<file path="config.mk">
export PLATFORM = ihp-sg13g2
export DESIGN_NAME = hazard_stall_unit
export DESIGN_NICKNAME = d
export VERILOG_FILES = /design/src/rtl/hazard_stall_unit.sv
export SDC_FILE = /design/constraint.sdc
export NUM_CORES = 1
export LEC_CHECK = 0
export ABC_CLOCK_PERIOD_IN_PS = 1900
export BUFFER_PORTS_ARGS = -buffer_cell sg13g2_buf_2
export CELL_PAD_IN_SITES_DETAIL_PLACEMENT = 1
export CELL_PAD_IN_SITES_GLOBAL_PLACEMENT = 1
export CORE_UTILIZATION = 23
export DETAILED_ROUTE_END_ITERATION = 8
export GPL_ROUTABILITY_DRIVEN = 0
export PLACE_DENSITY = 0.44
export SLEW_MARGIN = 25
export SYNTH_ARGS = -nofsm -noshare
export SYNTH_HDL_FRONTEND = slang
export SYNTH_SLANG_ARGS = --single-unit
</file>
<file path="constraint.sdc">
create_clock -name clk -period 1.9 [get_ports clk]
set_input_delay 0.285 -clock clk [delete_from_list [all_inputs] [get_ports clk]]
set_output_delay 0.285 -clock clk [all_outputs]
set_load 0.02 [all_outputs]
</file>
<file path="src/rtl/hazard_stall_unit.sv">
// hazard_stall_unit
//
// Decode-stage hazard controller and scoreboard. It decides when the
// instruction sitting in ID has to wait because its operands cannot be
// forwarded in time. It also owns the single multi-cycle divider slot: it
// counts the divide's latency, remembers its destination, and raises the
// write-back on the second register-file write port.
//
// Ports:
//   clk, rst           pipeline clock (rising edge), async active-high reset
//   id_*               decoded fields of the instruction in ID
//   ex_Rd, ex_memRead  destination of the EX instruction, and whether it is a load
//   ex_branchTaken     EX redirect (taken branch or jump)
//   pc_stall           hold PC
//   ifid_stall         hold IF/ID
//   ifid_flush         clear IF/ID
//   idex_flush         insert a bubble into ID/EX
//   div_issue          divide leaves ID this cycle
//   div_busy           divider occupied (a new divide must wait)
//   div_wbValid        write-port-2 enable for the divide result
//   div_wbRd           write-port-2 destination
//   scoreboard         pending-write bit per register (bit 0 always 0)

module hazard_stall_unit #(
    parameter int REG_NUM_BITWIDTH = 5,
    parameter int DIV_LATENCY      = 8
) (
    input  logic                        clk,
    input  logic                        rst,
    input  logic                        id_valid,
    input  logic [REG_NUM_BITWIDTH-1:0] id_Rs1,
    input  logic [REG_NUM_BITWIDTH-1:0] id_Rs2,
    input  logic                        id_useRs1,
    input  logic                        id_useRs2,
    input  logic [REG_NUM_BITWIDTH-1:0] id_Rd,
    input  logic                        id_regWrite,
    input  logic                        id_isDiv,
    input  logic [REG_NUM_BITWIDTH-1:0] ex_Rd,
    input  logic                        ex_memRead,
    input  logic                        ex_branchTaken,
    output logic                        pc_stall,
    output logic                        ifid_stall,
    output logic                        ifid_flush,
    output logic                        idex_flush,
    output logic                        div_issue,
    output logic                        div_busy,
    output logic                        div_wbValid,
    output logic [REG_NUM_BITWIDTH-1:0] div_wbRd,
    output logic [31:0]                 scoreboard
);

    localparam logic [7:0] DIV_LOAD = 8'(DIV_LATENCY);

    logic                        active_q;
    logic [7:0]                  div_cnt_q;
    logic [REG_NUM_BITWIDTH-1:0] div_rd_q;
    logic [31:0]                 sb_q;
    logic [31:0]                 sb_d;

    logic rs1_hit;
    logic rs2_hit;
    logic rs1_pending;
    logic rs2_pending;
    logic rd_pending;
    logic load_use;
    logic raw_hazard;
    logic waw_hazard;
    logic struct_hazard;
    logic stall;
    logic redirect;

    // active_q is low while reset is held and during the first cycle after
    // release; the control outputs stay quiet until the pipeline has seen
    // one clean edge.
    always_ff @(posedge clk or posedge rst) begin
        if (rst) begin
            active_q <= 1'b0;
        end else begin
            active_q <= 1'b1;
        end
    end

    assign div_busy    = (div_cnt_q > 8'd1);
    assign div_wbValid = (div_cnt_q == 8'd1);
    assign div_wbRd    = div_rd_q;
    assign scoreboard  = sb_q;

    assign rs1_hit = id_useRs1 && (id_Rs1 != '0);
    assign rs2_hit = id_useRs2 && (id_Rs2 != '0);

    // A register being written back on port 2 this very cycle is no longer
    // a hazard: the register file is write-first, so ID reads the new value.
    assign rs1_pending = sb_q[id_Rs1] && !(div_wbValid && (div_rd_q == id_Rs1));
    assign rs2_pending = sb_q[id_Rs2] && !(div_wbValid && (div_rd_q == id_Rs2));
    assign rd_pending  = sb_q[id_Rd]  && !(div_wbValid && (div_rd_q == id_Rd));

    assign load_use = ex_memRead && (ex_Rd != '0) &&
                      ((rs1_hit && (ex_Rd == id_Rs1)) || (rs2_hit && (ex_Rd == id_Rs2)));
    assign raw_hazard    = (rs1_hit && rs1_pending) || (rs2_hit && rs2_pending);
    assign waw_hazard    = id_regWrite && (id_Rd != '0) && rd_pending;
    assign struct_hazard = id_isDiv && div_busy;

    assign stall    = active_q && id_valid &&
                      (load_use || raw_hazard || waw_hazard || struct_hazard);
    assign redirect = active_q && ex_branchTaken;

    // Redirect wins over a stall: the stalled instruction is on the wrong
    // path, so IF/ID and ID/EX are both flushed and the PC must move.
    assign pc_stall   = stall && !redirect;
    assign ifid_stall = stall && !redirect;
    assign ifid_flush = redirect;
    assign idex_flush = stall || redirect;

    assign div_issue = active_q && id_valid && id_isDiv && !stall && !ex_branchTaken;

    // The counter reaches 1 exactly DIV_LATENCY cycles after the issue
    // cycle; that is the write-back cycle, and a new divide may issue in it.
    always_ff @(posedge clk or posedge rst) begin
        if (rst) begin
            div_cnt_q <= 8'd0;
            div_rd_q  <= '0;
        end else begin
            if (div_issue) begin
                div_cnt_q <= DIV_LOAD;
                div_rd_q  <= id_Rd;
            end else if (div_cnt_q != 8'd0) begin
                div_cnt_q <= div_cnt_q - 8'd1;
            end
        end
    end

    // Clear for the retiring divide first, then set for the issuing one, so
    // a back-to-back divide to the same register keeps its bit pending.
    always_comb begin
        sb_d = sb_q;
        if (div_wbValid) begin
            sb_d[div_rd_q] = 1'b0;
        end
        if (div_issue && (id_Rd != '0)) begin
            sb_d[id_Rd] = 1'b1;
        end
        sb_d[0] = 1'b0;
    end

    always_ff @(posedge clk or posedge rst) begin
        if (rst) begin
            sb_q <= '0;
        end else begin
            sb_q <= sb_d;
        end
    end

endmodule

</file>
<file path="ihp-sg13g2_excerpts/config.mk">
# Excerpt of ihp-sg13g2/config.mk
# The design's config.mk overrides what is set with ?=.
export DONT_USE_CELLS += \
sg13g2_lgcp_1 \
sg13g2_sighold \
sg13g2_slgcp_1 \
sg13g2_dfrbp_2
export IO_PLACER_V ?= Metal2
export IO_PLACER_H ?= Metal3
export CORE_MARGIN ?= 17.5
export PLACE_DENSITY ?= 0.65
export MIN_ROUTING_LAYER    ?= Metal2
export MAX_ROUTING_LAYER    ?= Metal5
</file>
<file path="ihp-sg13g2_excerpts/tech.lef">
# Excerpt of ihp-sg13g2/lef/sg13g2_tech.lef
LAYER Metal1
  TYPE ROUTING ;
  DIRECTION HORIZONTAL ;
  PITCH 0.42 ;
  WIDTH 0.16 ;
END Metal1
LAYER Metal2
  TYPE ROUTING ;
  DIRECTION VERTICAL ;
  PITCH 0.48 ;
  WIDTH 0.20 ;
END Metal2
LAYER Metal3
  TYPE ROUTING ;
  DIRECTION HORIZONTAL ;
  PITCH 0.42 ;
  WIDTH 0.20 ;
END Metal3
LAYER Metal4
  TYPE ROUTING ;
  DIRECTION VERTICAL ;
  PITCH 0.48 ;
  WIDTH 0.20 ;
END Metal4
LAYER Metal5
  TYPE ROUTING ;
  DIRECTION HORIZONTAL ;
  PITCH 0.42 ;
  WIDTH 0.20 ;
END Metal5
# Excerpt of ihp-sg13g2/lef/sg13g2_stdcell.lef
SITE CoreSite
  CLASS CORE ;
  SIZE 0.48 BY 3.78 ;
END CoreSite
</file>
<file path="ihp-sg13g2_excerpts/setRC.tcl">
# Excerpt of ihp-sg13g2/setRC.tcl
# kohm/um and pF/um, for estimates until the routed wires are extracted.
set_layer_rc -layer Metal2 -resistance 2.53519E-03 -capacitance 1.69121E-04
set_layer_rc -layer Metal3 -resistance 1.54329E-03 -capacitance 1.82832E-04
set_layer_rc -layer Metal4 -resistance 6.31424E-04 -capacitance 1.66454E-04
set_layer_rc -layer Metal5 -resistance 6.84051E-04 -capacitance 8.57431E-05
set_wire_rc -signal -resistance 2.07259E-03 -capacitance 1.73072E-04
set_wire_rc -clock -resistance 2.48603E-03 -capacitance 1.44812E-04
</file>
<file path="ihp-sg13g2_excerpts/cells.lib">
/* Excerpt of the cell library that the flow read, with its values unchanged. Cells: for some kinds
   of gate, the type with the most total area after synthesis of run 1. Some cells of the worst
   setup path after layout of run 1 are included. Delay tables are given for some arcs of that path.
   Where several tables fit an arc's edges, the slowest sets its delay; tables that set no delay on
   this path are left out. Further tables are examples, with their first few index points only.
   Other cells, attributes and tables are omitted. */
/* ihp-sg13g2/lib/sg13g2_stdcell_typ_1p20V_25C.lib */
library (sg13g2_stdcell_typ_1p20V_25C) {
  delay_model : table_lookup;
  capacitive_load_unit (1,pf);
  leakage_power_unit : "1pW";
  time_unit : "1ns";
  voltage_unit : "1V";
  nom_temperature : 25;
  nom_voltage : 1.2;
  operating_conditions (sg13g2_stdcell_typ_1p20V_25C) {
    process : 1;
    temperature : 25;
    voltage : 1.2;
  }
  lu_table_template (TIMING_DELAY_7x7ds1) {
    variable_1 : input_net_transition;
    variable_2 : total_output_net_capacitance;
  }
  power_lut_template (passive_POWER_7x1ds1) {
    variable_1 : input_transition_time;
  }
  cell (sg13g2_a221oi_1) {
    area : 14.5152;
    pin (Y) {
      direction : "output";
      function : "!((A1*A2)+(B1*B2)+C1)";
      max_capacitance : 0.3;
      timing () {
        related_pin : "B2";
        timing_sense : negative_unate;
        timing_type : combinational;
        when : "(A1 * !A2 * B1 * !C1)";
        cell_rise (TIMING_DELAY_7x7ds1) {
          index_1 ("0.0186, 0.0966, 0.174, 0.3294, 0.6408, 1.263, 2.5074");
          index_2 ("0.001, 0.0234, 0.039, 0.0648, 0.108, 0.18, 0.3");
          values ( \
            "0.107336, 0.3069, 0.444153, 0.670791, 1.05023, 1.68157, 2.73412", \
            "0.136267, 0.33759, 0.475176, 0.70241, 1.08132, 1.71433, 2.76564", \
            "0.157489, 0.364341, 0.502094, 0.729024, 1.10886, 1.74051, 2.79396", \
            "0.190059, 0.415989, 0.55627, 0.784059, 1.16386, 1.79589, 2.8489", \
            "0.23475, 0.5061, 0.657984, 0.894278, 1.27707, 1.90975, 2.9628", \
            "0.292029, 0.639331, 0.81966, 1.08393, 1.48967, 2.13348, 3.18669", \
            "0.375875, 0.83052, 1.06028, 1.38107, 1.84952, 2.54799, 3.6347" \
          );
        }
      }
    }
    pin (A1) {
      direction : "input";
      capacitance : 0.00296655;
      rise_capacitance : 0.00294125;
      fall_capacitance : 0.00299185;
    }
    pin (A2) {
      direction : "input";
      capacitance : 0.00300247;
      rise_capacitance : 0.00305076;
      fall_capacitance : 0.00295419;
    }
    pin (B1) {
      direction : "input";
      capacitance : 0.00292453;
      rise_capacitance : 0.00291621;
      fall_capacitance : 0.00293285;
    }
    pin (B2) {
      direction : "input";
      capacitance : 0.00302059;
      rise_capacitance : 0.00308525;
      fall_capacitance : 0.00295594;
    }
    pin (C1) {
      direction : "input";
      capacitance : 0.0028559;
      rise_capacitance : 0.00293337;
      fall_capacitance : 0.00277843;
    }
  }
  cell (sg13g2_dfrbpq_1) {
    area : 48.9888;
    cell_leakage_power : 510.516;
    pin (Q) {
      direction : "output";
      function : "IQ";
      max_capacitance : 0.3;
    }
    pin (CLK) {
      direction : "input";
      capacitance : 0.00276968;
      rise_capacitance : 0.00296935;
      fall_capacitance : 0.00253673;
      internal_power () {
        rise_power (passive_POWER_7x1ds1) {
          index_1 ("0.0186, 0.0966, 0.174");
          values ( \
            "0.0110468, 0.0106605, 0.0106869" \
          );
        }
      }
    }
    pin (D) {
      direction : "input";
      capacitance : 0.00141962;
      rise_capacitance : 0.00140953;
      fall_capacitance : 0.00142972;
    }
    pin (RESET_B) {
      direction : "input";
      capacitance : 0.00508666;
      rise_capacitance : 0.00509659;
      fall_capacitance : 0.00507838;
    }
    ff (IQ,IQN) {
      clear : "RESET_B'";
      clocked_on : "CLK";
      next_state : "D";
    }
  }
  cell (sg13g2_mux4_1) {
    area : 38.1024;
    cell_leakage_power : 464.975;
    pin (X) {
      direction : "output";
      function : "(A0*(!S0*!S1))+(A1*(S0*!S1))+(A2*(!S0*S1))+(A3*(S0*S1))";
      max_capacitance : 0.3;
    }
    pin (A0) {
      direction : "input";
      capacitance : 0.0027824;
      rise_capacitance : 0.00282588;
      fall_capacitance : 0.00273892;
    }
    pin (A1) {
      direction : "input";
      capacitance : 0.00275974;
      rise_capacitance : 0.00280055;
      fall_capacitance : 0.00271894;
    }
    pin (A2) {
      direction : "input";
      capacitance : 0.00278105;
      rise_capacitance : 0.0028228;
      fall_capacitance : 0.0027393;
    }
    pin (A3) {
      direction : "input";
      capacitance : 0.00284281;
      rise_capacitance : 0.00288339;
      fall_capacitance : 0.00280222;
    }
    pin (S0) {
      direction : "input";
      capacitance : 0.00824878;
      rise_capacitance : 0.00983066;
      fall_capacitance : 0.0066669;
    }
    pin (S1) {
      direction : "input";
      capacitance : 0.00501805;
      rise_capacitance : 0.0050733;
      fall_capacitance : 0.0049628;
    }
  }
  cell (sg13g2_nand2_1) {
    area : 7.2576;
    cell_leakage_power : 81.2456;
    pin (Y) {
      direction : "output";
      function : "!(A*B)";
      max_capacitance : 0.3;
      timing () {
        related_pin : "B";
        timing_sense : negative_unate;
        timing_type : combinational;
        cell_rise (TIMING_DELAY_7x7ds1) {
          index_1 ("0.0186, 0.0966, 0.174, 0.3294, 0.6408, 1.263, 2.5074");
          index_2 ("0.001, 0.0234, 0.039, 0.0648, 0.108, 0.18, 0.3");
          values ( \
            "0.0264791, 0.090237, 0.133536, 0.204924, 0.324401, 0.523744, 0.855106", \
            "0.0522366, 0.133473, 0.178013, 0.249646, 0.36911, 0.568743, 0.899858", \
            "0.0659379, 0.1681, 0.217453, 0.29175, 0.411651, 0.610547, 0.942475", \
            "0.0840519, 0.222351, 0.284003, 0.369849, 0.497313, 0.699015, 1.03054", \
            "0.106256, 0.301444, 0.384298, 0.495999, 0.649235, 0.869541, 1.20945", \
            "0.131124, 0.403961, 0.522651, 0.673976, 0.877915, 1.15026, 1.53505", \
            "0.154918, 0.530652, 0.699457, 0.919187, 1.20134, 1.57142, 2.06205" \
          );
        }
      }
    }
    pin (A) {
      direction : "input";
      capacitance : 0.00288593;
      rise_capacitance : 0.00292764;
      fall_capacitance : 0.00284422;
    }
    pin (B) {
      direction : "input";
      capacitance : 0.00297812;
      rise_capacitance : 0.00309603;
      fall_capacitance : 0.0028602;
    }
  }
  cell (sg13g2_o21ai_1) {
    area : 9.072;
    cell_leakage_power : 126.64;
    pin (Y) {
      direction : "output";
      function : "!((A1+A2)*B1)";
      max_capacitance : 0.3;
    }
    pin (A1) {
      direction : "input";
      capacitance : 0.00337155;
      rise_capacitance : 0.00346418;
      fall_capacitance : 0.00327892;
    }
    pin (A2) {
      direction : "input";
      capacitance : 0.0033406;
      rise_capacitance : 0.00352754;
      fall_capacitance : 0.00315366;
    }
    pin (B1) {
      direction : "input";
      capacitance : 0.00320963;
      rise_capacitance : 0.00329962;
      fall_capacitance : 0.00311964;
    }
  }
}
</file>
# Use of the excerpt's cells after synthesis of run 1
[synth_cell_usage]
columns = ["cell", "n", "area_um2"]
rows = [
  ["dfrbpq_1", 45, 2204.5],
  ["o21ai_1", 72, 653.2],
  ["mux4_1", 13, 495.3],
  ["nand2_1", 45, 326.6],
  ["a221oi_1", 4, 58.1],
  ["types not in the excerpt (34)", 219, 2897.4],
  ["total", 398, 6635.1],
]

# Cell delays on the worst setup path of the routed design of run 1
# Extracted parasitics: loads include the wires, and delays are computed at the effective capacitance, not at the whole load.
[layout_path_start]
kind = "input -> output"
port_arrival_ns = 0.2850
[layout_path_arcs]
columns = ["cell", "arc", "edge_in_out", "wire_delay_in_ns", "input_slew_ns", "load_cap_pF", "arc_delay_ns", "out_arrival_ns"]
rows = [
  ["buf_2", "A->X", "rise->rise", 0.0000, 0.0001, 0.0482, 0.1182, 0.4033],
  ["buf_2", "A->X", "rise->rise", 0.0012, 0.1048, 0.0187, 0.1236, 0.5281],
  ["mux4_1", "S1->X", "rise->fall", 0.0002, 0.0505, 0.0090, 0.1500, 0.6782],
  ["nand2_1", "B->Y", "fall->rise", 0.0002, 0.0552, 0.0037, 0.0471, 0.7255],
  ["nand3_1", "C->Y", "rise->fall", 0.0000, 0.0349, 0.0068, 0.0980, 0.8235],
  ["a221oi_1", "B2->Y", "fall->rise", 0.0001, 0.0812, 0.0031, 0.1491, 0.9727],
  ["buf_2", "A->X", "rise->rise", 0.0000, 0.1107, 0.0141, 0.1183, 1.0910],
  ["o21ai_1", "A1->Y", "rise->fall", 0.0003, 0.0423, 0.0044, 0.0692, 1.1605],
  ["or3_1", "A->X", "fall->fall", 0.0000, 0.0526, 0.0138, 0.1874, 1.3480],
  ["a21o_1", "A1->X", "fall->fall", 0.0003, 0.0667, 0.0090, 0.1334, 1.4818],
  ["buf_8", "A->X", "fall->fall", 0.0001, 0.0437, 0.0245, 0.0832, 1.5650],
]
[layout_capture]
arrival_ns = 1.5654
required_time_ns = 1.6150
path_slack_ns = 0.0496

==> summary.md, run 1 <==
| Metric | Value |
|---|---|
| Crit path launch | `id_Rs1[1]` |
| Synth top cells by count | `o21ai_1 (72), dfrbpq_1 (45), nand2_1 (45)` |
| Area leader, netlist | `dfrbpq_1` |
| Detail Route Antenna Nets | `0` |
| Final number of max-transition violations | `0` |
| Clock Skew | `0.00619 ns` |
| Tcrit/Tclk final | `0.974` |
| Initial antenna violation count | `0` |
| Die ar. | `0.0420 mm²` |
| Most frequent CP cell | `buf_2` |
| DR vias/cell | `6.36` |
| Xor/xnor share of the synthesized area | `0.0591` |
| Largest net degree at the start of global routing | `9` |
| Syn Std Cell Area | `0.00664 mm²` |
| Clock latency on the worst-skew pair | `0.18 ns` |
| GRT overflow | `0` |
| RR Startpoint | `scoreboard[26]` |
| Lkg Pwr | `1280 nW` |
| Max-fanout violation count | `0` |
| Antenna Cells | `0` |
| WL Metal4 | `84 µm` |
| Root buffer cell | `buf_8` |
| Worst path top cell family by delay | `buffers and inverters` |
| Reg clk slew, reported paths | `0.03 ns` |
| Post-Syn Nets | `427` |
| Hold WC Path Type | `reg -> reg` |
| H-tree levels | `3` |
| Maximum vdd drop | `3.65 mV` |
| I/O pin count | `73` |
| Synth warnings | `1` |
| Vias in the first global route | `3,656` |
| Worst-path fanout max | `7` |
| Num CTS Buffers | `9` |
| Metal3 WL | `9380 µm` |
| Main area contributors after synthesis | `dfrbpq_1 (33%), o21ai_1 (9.8%), mux4_1 (7.5%)` |
| Area growth, synth to finish | `17.7%` |
| Hold slack | `0.278 ns` |
| GRT Total Usage | `0.0636` |
| Number of synthesized register bits | `45` |
| Util after Layout | `0.277` |
| Slowest-stage cell, CP | `or3_1` |
| Design Area, Final | `0.00781 mm²` |
| First-pass GRT wire length | `28,900 µm` |
| Data arrival, critical path | `1.57 ns` |
| Port Buf Inserts | `71` |
| DRT Wirelength | `20,100 µm` |
| Simple-Gate Fraction of Synth Area | `0.200` |
| Compound-Gate Fraction of Synth Area | `0.122` |
| Status | `complete, no violations` |
| Unrepaired setup endpoints after global routing | `yes` |
| Metal2 Routed Length | `10,600 µm` |
| HP Start | `div_cnt_q[7]` |
| CP Cell Sequence | `buf_2, buf_2, mux4_1, nand2_1, nand3_1, a221oi_1, buf_2, o21ai_1, or3_1, a21o_1, buf_8` |
| Post-place setup slack | `-0.103 ns` |
| Mux contribution to synthesized area | `0.152` |
| Average size of a mapped cell | `16.7 µm²` |
| Crit-path max cell delay | `0.19 ns` |
| DR DRC count | `0` |
| Count leader, synth | `o21ai_1` |
| # rows | `44` |
| Tmin final | `1.85 ns` |
| Critical Path Sink Type | `primary output` |
| Mapped Cells | `398` |
| Initial Util | `0.235` |
| CTS tree | `done` |
| Post-route setup slack | `0.0495 ns` |
| Critical Path Source Type | `input pin` |
| TAP cells | `0` |
| Core ar. | `0.0282 mm²` |
| Post-synth cell types | `39` |
| Filler Cell Count | `2,073` |
| Hold Vio Cnt, Final | `0` |
| Crit Path Category | `in -> out` |
| Max Cap Viol | `0` |
| DP HPWL | `16,000 µm` |
| CP Buf/Inv Count | `4` |
| First drt pass iteration count | `4` |
| Die Height | `205 µm` |
| Vias | `3,358` |
| Post-DR wirelength/cell | `38.0 µm` |
| Area share of the largest cell type after synthesis | `0.332` |
| DRT iter0 DRCs | `147` |
| Final Net Count | `556` |
| Die Wd | `205 µm` |
| Sequential share of the synthesized area | `0.332` |
| Pwr per Cell Area | `382 mW/mm²` |
| Main synth FF type | `dfrbpq_1` |
| Clock buffer depth | `2` |
| Placed Area | `0.00718 mm²` |
| Share of cells above drive strength 1 | `0.292` |
| Main combinational cell family by area after synthesis | `simple AND/OR/NAND/NOR gates` |
| Fmax | `540 MHz` |
| Required time of the critical path | `1.62 ns` |
| Slew @ Worst Pin | `0.496 ns` |
| Relative slew slack | `0.802` |
| Setup Viol. Count Final | `0` |
| Clock tree sinks | `45` |
[worst register-to-register path, stage delays in order (launching register included)]
cell	delay, ns
dfrbpq_2	0.20
mux2_1	0.13
nand3b_1	0.06
nand4_1	0.13
a221oi_1	0.17
a221oi_1	0.14
buf_2	0.12
or3_1	0.17
buf_8	0.09
buf_2	0.11
buf_8	0.10
buf_1	0.10
o21ai_1	0.10
[cell type report]
class / instances / area [µm²] / area share
Inverter: 12 / 79.8 / 0.0102
Timing Repair Buffer: 158 / 1670 / 0.214
Clock inverter: 3 / 16.3 / 0.00209
Sequential cell: 45 / 2260 / 0.289
Tie cell: 2 / 14.5 / 0.00186
Multi-Input combinational cell: 299 / 3560 / 0.456
Clock buffer: 9 / 212 / 0.0272
[sequential cells by signal, summed over array words and instances, names as in the netlist]
| register | cells |
|---|---|
| scoreboard | 31 |
| active_q | 1 |
| div_cnt_q | 8 |
| div_wbRd | 5 |
[placed cells by master (no fill, tap or decap), types with 2 or more instances in the layout]
cell,n
nand2_1,45
xnor2_1,20
nand3_1,16
mux2_2,2
inv_1,13
or3_1,3
nor4_2,2
buf_1,56
a21o_1,3
mux2_1,26
nand4_1,8
and2_1,11
nor2_1,11
buf_2,82
and3_1,3
a22oi_1,4
nor3_2,2
dfrbpq_1,16
a21oi_1,2
buf_8,24
or4_1,2
nand3b_1,4
mux4_1,13
nor2b_1,7
nand2b_1,8
nor4_1,2
o21ai_1,72
nor2_2,2
dfrbpq_2,29
xor2_1,7
or2_1,2
nor3_1,13
buf_16,3
nor2b_2,3
buf_4,2
a221oi_1,4
[power by group]
part / internal, mW / switching (mW) / total, mW
clock: 0.353 / 0.261 / 0.615
combinational: 0.386 / 0.405 / 0.791
sequential: 1.43 / 0.148 / 1.58
[per-layer routing]
layer,track usage,up-vias,share of wire
Metal1,-,1707,-
Metal5,0,-,0
Metal4,0,0,0.0042
Metal2,0.153,1635,0.53
Metal3,0.106,16,0.47
[through the flow]
| step | cells | power [mW] | TNS [ns] |
|---|---|---|---|
| after floorplan | 398 | 2.10 | 0 |
| after global placement | 495 | 2.34 | -1.73 |
| after detailed placement | 495 | 2.34 | -1.48 |
| after CTS | 508 | 2.97 | 0 |
| after global routing | 528 | 3.13 | -0.163 |
| final | 528 | 2.98 | 0 |
[kinds of logic (layout without fill, tap and decap cells)]
family | count (synthesis) | count (layout)
AOI/OAI and AO/OA | 85 | 85
buffers and inverters | 52 | 182
other | 2 | 2
muxes | 41 | 41
xor gates and xnor gates | 27 | 27
DFF | 45 | 45
and+or+nand+nor | 146 | 146
[what timing repair did]
action / in CTS / in global routing
pin swaps: 4 / 4
resized for setup: 12 / 42
hold buffers: 0 / 0
setup buffers: 1 / 20
setup endpoints to repair: 4 / 27
[final timing paths]
kind / slack [ns] / to / depth (start not counted)
max in group asynchronous: 0.96 / scoreboard[15] / 4
worst max-delay path: 0.05 / idex_flush / 11
worst max register to register: 0.15 / scoreboard[29] / 12
min in group asynchronous: 0.54 / scoreboard[8] / 2
worst min-delay path: 0.28 / div_cnt_q[7] / 2
worst min register to register: 0.28 / div_cnt_q[7] / 2
Note: power is estimated with default switching activity, not from simulation.
==> run 2, diff against run 1 <==
--- a/config.mk
+++ b/config.mk
@@ -5,6 +5,7 @@
 export SDC_FILE = /design/constraint.sdc
 export NUM_CORES = 1
 export LEC_CHECK = 0
+export ABC_AREA = 1
 export ABC_CLOCK_PERIOD_IN_PS = 1900
 export BUFFER_PORTS_ARGS = -buffer_cell sg13g2_buf_2
 export CELL_PAD_IN_SITES_DETAIL_PLACEMENT = 1
@@ -12,7 +13,7 @@
 export CORE_UTILIZATION = 23
 export DETAILED_ROUTE_END_ITERATION = 8
 export GPL_ROUTABILITY_DRIVEN = 0
-export PLACE_DENSITY = 0.44
+export PLACE_DENSITY = 0.46
 export SLEW_MARGIN = 25
 export SYNTH_ARGS = -nofsm -noshare
 export SYNTH_HDL_FRONTEND = slang
==> summary.md, run 2 <==
| Metric | Value |
|---|---|
| Lkg Pwr | `1280 nW (+0.53%)` |
| Die Wd | `209 µm (+2.2%)` |
| Clock tree sinks | `45 (unchanged)` |
| Vias in the first global route | `4,435 (+21%)` |
| Data arrival, critical path | `1.56 ns (about the same)` |
| Area leader, netlist | `dfrbpq_1` |
| Max-fanout violation count | `0 (unchanged)` |
| DRT Wirelength | `23,400 µm (+16%)` |
| Placed Area | `0.00769 mm² (+7.1%)` |
| DP HPWL | `19,100 µm (+19%)` |
| Leading cell types in the layout, fill and taps excluded | `nand2_1 (141), buf_2 (79), nand3_1 (75)` |
| Worst-path fanout max | `5 (-2)` |
| Clock Skew | `0.00648 ns (+0.000282 ns)` |
| Area share of the largest cell type after synthesis | `0.315 (-0.0171)` |
| First-pass GRT wire length | `34,300 µm (+18%)` |
| Largest net degree at the start of global routing | `9 (unchanged)` |
| Synth warnings | `1 (unchanged)` |
| Required time of the critical path | `1.62 ns (about the same)` |
| Relative slew slack | `0.820 (+0.0175)` |
| Main combinational cell family by area after synthesis | `simple AND/OR/NAND/NOR gates` |
| Internal | `2.05 mW (-5.7%)` |
| Post-Syn Nets | `615 (+44%)` |
| GRT overflow | `0 (unchanged)` |
| First drt pass iteration count | `4 (unchanged)` |
| Max Cap Viol | `0 (unchanged)` |
| Antenna Cells | `0 (unchanged)` |
| Pwr per Cell Area | `339 mW/mm² (-11%)` |
| # rows | `45 (+2.3%)` |
| Share of cells above drive strength 1 | `0.234 (-0.0576)` |
| Final Power | `2.85 mW (-4.5%)` |
| Die ar. | `0.0438 mm² (+4.5%)` |
| Tcrit/Tclk final | `0.973 (-0.00105)` |
| Design Area, Final | `0.00842 mm² (+7.8%)` |
| Clock latency on the worst-skew pair | `0.18 ns (about the same)` |
| GRT Total Usage | `0.0703 (+0.00666)` |
| I/O pin count | `73 (unchanged)` |
| Filler Cell Count | `2,313 (+12%)` |
| Sequential share of the synthesized area | `0.315 (-0.0171)` |
| Initial Util | `0.237 (+0.00120)` |
| Mux contribution to synthesized area | `0 (-0.152)` |
| Syn Std Cell Area | `0.00699 mm² (+5.4%)` |
| Compound-Gate Fraction of Synth Area | `0.0856 (-0.0366)` |
| Die Height | `209 µm (+2.2%)` |
| Detail Route Antenna Nets | `0 (unchanged)` |
| Post-synth cell types | `28 (-28%)` |
| Num CTS Buffers | `9 (unchanged)` |
| Status | `complete, no violations` |
| Maximum vdd drop | `9.41 mV (+160%)` |
| Slew @ Worst Pin | `0.452 ns (-0.0439 ns)` |
| Net Switching | `0.804 mW (-1.3%)` |
| Setup Viol. Count Final | `0 (unchanged)` |
| Critical Path Sink Type | `primary output` |
| Simple-Gate Fraction of Synth Area | `0.415 (+0.214)` |
| Power share of the combinational group | `0.265 (about the same)` |
| Average size of a mapped cell | `11.9 µm² (-28%)` |
| Reg power frac | `0.521 (-0.008)` |
| TNS Setup | `0 ns (unchanged)` |
| Core ar. | `0.0296 mm² (+4.9%)` |
| Root buffer cell | `buf_8` |
| Vias | `4,216 (+26%)` |
| DRT iter0 DRCs | `200 (+36%)` |
| Initial antenna violation count | `0 (unchanged)` |
| Critical Path Source Type | `flop` |
| Number of synthesized register bits | `45 (unchanged)` |
| TAP cells | `0 (unchanged)` |
| Hold_buf cts | `0 (unchanged)` |
| Clock Power Share | `0.214 (+0.008)` |
| Area growth, synth to finish | `20.4%` |
| Clock buffer depth | `2 (unchanged)` |
| Switching share of power | `0.282 (+0.00898)` |
| Tmin final | `1.85 ns (-0.00199 ns)` |
| Post-DR wirelength/cell | `32.4 µm (-15%)` |
| Reg clk slew, reported paths | `0.03 ns (about the same)` |
| Xor/xnor share of the synthesized area | `0.0602 (+0.00112)` |
| Unrepaired setup endpoints after global routing | `yes` |
| Crit Path Category | `reg -> out` |
| CTS tree | `done` |
| Count leader, synth | `nand2_1` |
| Post-route setup slack | `0.0515 ns (+0.00199 ns)` |
| Synth top cells by count | `nand2_1 (145), nand3_1 (75), nor2_1 (69)` |
| Port Buf Inserts | `71 (unchanged)` |
| DR vias/cell | `5.84 (-8.2%)` |
| Hold Vio Cnt, Final | `0 (unchanged)` |
| Final number of max-transition violations | `0 (unchanged)` |
| Final non-filler cell total | `722 (+37%)` |
| Final Net Count | `750 (+35%)` |
| Post-place setup slack | `-0.0567 ns (+0.0458 ns)` |
| Main area contributors after synthesis | `dfrbpq_1 (32%), nand2_1 (15%), nand3_1 (9.7%)` |
| Fmax | `541 MHz (+0.11%)` |
| Most common cell after layout, fill and taps aside | `nand2_1` |
| Hold WC Path Type | `reg -> reg` |
| Main synth FF type | `dfrbpq_1` |
| H-tree levels | `3 (unchanged)` |
| DR DRC count | `0 (unchanged)` |
| Mapped Cells | `586 (+47%)` |
| Dpl cells | `686 (+39%)` |
| Number of flip-flops in the largest register | `31 (unchanged)` |
[run 2: cell types whose count changed in the layout (fill, tap and decap cells not counted), sizes merged, moves of 20 or more]
| cell | delta |
|---|---|
| inv | +43 |
| a21oi | +20 |
| nand3 | +59 |
| nand2 | +104 |
| nor2 | +66 |
| mux2 | -28 |
| o21ai | -30 |
[run 2: critical path: stages (launching register included)]
cell and delay (ns):
dfrbpq_2 0.19, nor2_2 0.07, nand4_1 0.17, nor2_2 0.15
buf_8 0.11, a21oi_2 0.07, nor2b_2 0.10, nor2_2 0.05
nand3_1 0.12, buf_1 0.10, nor2b_2 0.08, buf_8 0.10
buf_8 0.07
[run 2: layout make-up]
| class | count | area (µm²) | area share |
|---|---|---|---|
| sequential | 45 | 2220 | 0.264 |
| tie | 2 | 14.5 | 0.00172 |
| multi-input combinational | 450 | 4030 | 0.479 |
| clock inverter | 3 | 16.3 | 0.00194 |
| clock buffer | 9 | 212 | 0.0252 |
| timing repair buffer | 158 | 1600 | 0.190 |
| inverter | 55 | 323 | 0.0384 |
[run 2: through the flow]
stage	util	hold WS, ns
2_1_floorplan	-	0.266
3_3_place_gp	0.260	0.278
3_5_place_dp	0.260	0.280
4_1_cts	0.271	0.289
5_1_grt	0.285	0.299
6_report	0.285	0.288
[run 2: power groups by stage]
| stage | Clock (mW) | Sequential (mW) | Combinational, mW |
|---|---|---|---|
| 2_1_floorplan | 0 | 1.46 | 0.493 |
| 4_1_cts | 0.626 | 1.48 | 0.704 |
| 3_5_place_dp | 0 | 1.49 | 0.688 |
| 3_3_place_gp | 0 | 1.49 | 0.679 |
| 6_report | 0.610 | 1.48 | 0.757 |
| 5_1_grt | 0.663 | 1.50 | 0.837 |
[run 2: final timing paths]
| check | start | to | slack (ns) | cells past startpoint |
|---|---|---|---|---|
| min in group asynchronous | rst | div_wbRd[2] | 0.55 | 2 |
| max in group asynchronous | rst | scoreboard[27] | 0.96 | 4 |
| worst max register to register | div_cnt_q[4] | scoreboard[27] | 0.14 | 15 |
| worst min-delay path | div_cnt_q[7] | div_cnt_q[7] | 0.29 | 1 |
| worst min register to register | div_cnt_q[7] | div_cnt_q[7] | 0.29 | 1 |
| worst max-delay path | div_cnt_q[4] | div_issue | 0.05 | 12 |
[run 2: logic make-up (layout without fill, tap and decap cells)]
group                     Yosys count  count (layout)
AOI/OAI and AO/OA                  65              65
xor gates and xnor gates           29              29
buffers and inverters              89             225
DFF                                45              45
other                               2               2
and+or+nand+nor                   356             356
[run 2: timing repair]
action / CTS / global route
pin swaps: 4 / 15
endpoints found under the setup margin: 4 / 4
resized for setup: 9 / 51
setup buffers: 5 / 19
[run 2: per-layer routing]
layer / global-route usage / up-vias / wire length, µm
Metal1: - / 2173 / -
Metal2: 0.172 / 1988 / 12200
Metal3: 0.114 / 55 / 10600
Metal4: 0.00100 / 0 / 590
Metal5: 0 / - / 0
==> run 3, diff against run 2 <==
==> constraint.sdc (replaced) <==
create_clock -name clk -period 1.9 [get_ports clk]
set_input_delay 0.19 -clock clk [delete_from_list [all_inputs] [get_ports clk]]
set_output_delay 0.19 -clock clk [all_outputs]
set_load 0.02 [all_outputs]
==> summary.md, run 3 (synthesis results as in run 2) <==
| Metric | Value |
|---|---|
| Status | `complete, no violations` |
| Pwr per Cell Area | `358 mW/mm² (+5.7%)` |
| Most common cell after layout, fill and taps aside | `nand2_1` |
| Fmax | `574 MHz (+6.2%)` |
| Vias in the first global route | `4,365 (-1.6%)` |
| Clock Skew | `0.00454 ns (-0.00193 ns)` |
| Unrepaired setup endpoints after global routing | `no` |
| Slew @ Worst Pin | `0.414 ns (-0.0384 ns)` |
| Final Net Count | `710 (-5.3%)` |
| Clock latency on the worst-skew pair | `0.18 ns (about the same)` |
| First-pass GRT wire length | `33,900 µm (-1.1%)` |
| Worst-path fanout max | `8 (+3)` |
| Antenna Cells | `0 (unchanged)` |
| Clock buffer depth | `2 (unchanged)` |
| H-tree levels | `3 (unchanged)` |
| Relative slew slack | `0.835 (+0.0153)` |
| Max Cap Viol | `0 (unchanged)` |
| Area growth, synth to finish | `10.7%` |
| TNS Setup | `0 ns (unchanged)` |
| WHS Path Cells | `1 (unchanged)` |
| Lkg Pwr | `1310 nW (+2.3%)` |
| Critical Path Sink Type | `primary output` |
| Crit-path max cell delay | `0.18 ns (about the same)` |
| RR Endpoint | `scoreboard[8]` |
| Reg2reg setup slack | `0.26 ns (+0.12 ns)` |
| Tcrit/Tclk final | `0.916 (-0.0565)` |
| Tmin final | `1.74 ns (-0.107 ns)` |
| Final Power | `2.77 mW (-2.8%)` |
| Data arrival, critical path | `1.55 ns (about the same)` |
| GRT Total Usage | `0.0700 (-0.000285)` |
| Share of cells above drive strength 1 | `0.173 (-0.0611)` |
| CTS tree | `done` |
| DP HPWL | `18,800 µm (-1.6%)` |
| Die ar. | `0.0438 mm² (unchanged)` |
| TAP cells | `0 (unchanged)` |
| Detail Route Antenna Nets | `0 (unchanged)` |
| Port Buf Inserts | `71 (unchanged)` |
| Most frequent CP cell | `nor2_1` |
| Vias | `4,058 (-3.7%)` |
| Hold WC Path Type | `reg -> reg` |
| # rows | `45 (unchanged)` |
| CP Cell Sequence | `buf_2, buf_1, nand3_1, nand2_1, nor2_1, nor2_1, nor2_1, nand2_1, nor2_1, nor2b_1, nor2_2, nand3_1, nor2b_2, buf_8, buf_2` |
| Slowest-stage cell, CP | `buf_1` |
| Core ar. | `0.0296 mm² (unchanged)` |
| Root buffer cell | `buf_8` |
| Final number of max-transition violations | `0 (unchanged)` |
| I/O pin count | `73 (unchanged)` |
| Post-DR wirelength/cell | `33.8 µm (+4.4%)` |
| Worst Hold Endpoint | `div_cnt_q[7]` |
| Die Wd | `209 µm (unchanged)` |
| Clock tree sinks | `45 (unchanged)` |
| DR DRC count | `0 (unchanged)` |
| DRT Wirelength | `23,100 µm (-1.4%)` |
| DR vias/cell | `5.95 (+1.9%)` |
| Max-fanout violation count | `0 (unchanged)` |
| Reg clk slew, reported paths | `0.03 ns (about the same)` |
| RR Startpoint | `scoreboard[28]` |
| DRT iter0 DRCs | `159 (-21%)` |
| Hold slack | `0.292 ns (+0.00494 ns)` |
| Crit Path Category | `in -> out` |
| First drt pass iteration count | `4 (unchanged)` |
| Filler Cell Count | `2,353 (+1.7%)` |
| Setup Viol. Count Final | `0 (unchanged)` |
| Leading cell types in the layout, fill and taps excluded | `nand2_1 (145), buf_2 (77), nand3_1 (75)` |
| Largest net degree at the start of global routing | `9 (unchanged)` |
| Num CTS Buffers | `9 (unchanged)` |
| Maximum vdd drop | `6.25 mV (-34%)` |
| Number of flip-flops in the largest register | `31 (unchanged)` |
| Initial Util | `0.237 (unchanged)` |
| Die Height | `209 µm (unchanged)` |
| Required time of the critical path | `1.71 ns (+0.09 ns)` |
| GRT overflow | `0 (unchanged)` |
| FF-to-FF path depth | `15 (unchanged)` |
| Critical Path Source Type | `input pin` |
| HP Start | `div_cnt_q[7]` |
| Hold Vio Cnt, Final | `0 (unchanged)` |
| Initial antenna violation count | `0 (unchanged)` |
==> run 3: changes by cell type in the layout (fill, tap and decap cells not counted), sizes merged <==
cell  before  now
buf      167  127
==> run 3: worst max-delay path: cells and delay by family <==
kind | cells | cell delay [ns]
buffers and inverters | 4 | 0.50
and+or+nand+nor | 11 | 0.87
==> run 3: timing repair <==
item,CTS,global route
endpoints found under the hold margin,0,0
setup buffers,0,0
endpoints found under the setup margin,0,4
hold buffers,0,0
resized for setup,0,3
==> run 3: report_power, final <==
group | internal, mW | switching [mW]
Sequential | 1.36 | 0.106
Combinational | 0.265 | 0.410
Clock | 0.353 | 0.270
Total | 1.98 | 0.786
==> run 3: worst max-delay path by stage <==
stage | from | endpoint | slack, ns | depth (start not counted)
floorplan | div_cnt_q[6] | pc_stall | 0.37 | 10
global placement | id_Rd[0] | scoreboard[3] | 0.07 | 18
detailed placement | id_Rd[0] | scoreboard[1] | 0.009 | 18
CTS | id_Rd[0] | div_issue | 0.08 | 16
global route | id_Rs1[0] | ifid_stall | 0.007 | 14
finish | id_Rd[1] | div_issue | 0.16 | 15
==> run 3: area by class of cell <==
class / instances / area, µm² / share of cell area
clock inverters: 3 / 16.3 / 0.00211
multi-input cells: 450 / 3920 / 0.507
inverters: 55 / 310 / 0.0401
tie cells: 2 / 14.5 / 0.00188
flip-flops and latches: 45 / 2210 / 0.285
clock buffers: 9 / 212 / 0.0274
repair buffers: 118 / 1060 / 0.137
==> run 3: routing by layer <==
layer	track usage	vias up	wire length, µm
Metal1	-	2088	-
Metal2	0.168	1923	11900
Metal3	0.117	41	10800
Metal4	0	6	340
Metal5	0	-	53
==> run 3: per-stage QoR <==
stage	setup slack (ns)	utilization	instance area, µm²	cells
3_3_place_gp	0.0716	0.254	7510	670
4_1_cts	0.0818	0.262	7730	682
5_1_grt	0.00717	0.262	7740	682
3_5_place_dp	0.00888	0.254	7510	670
2_1_floorplan	0.366	-	6990	586
6_report	0.159	0.262	7740	682
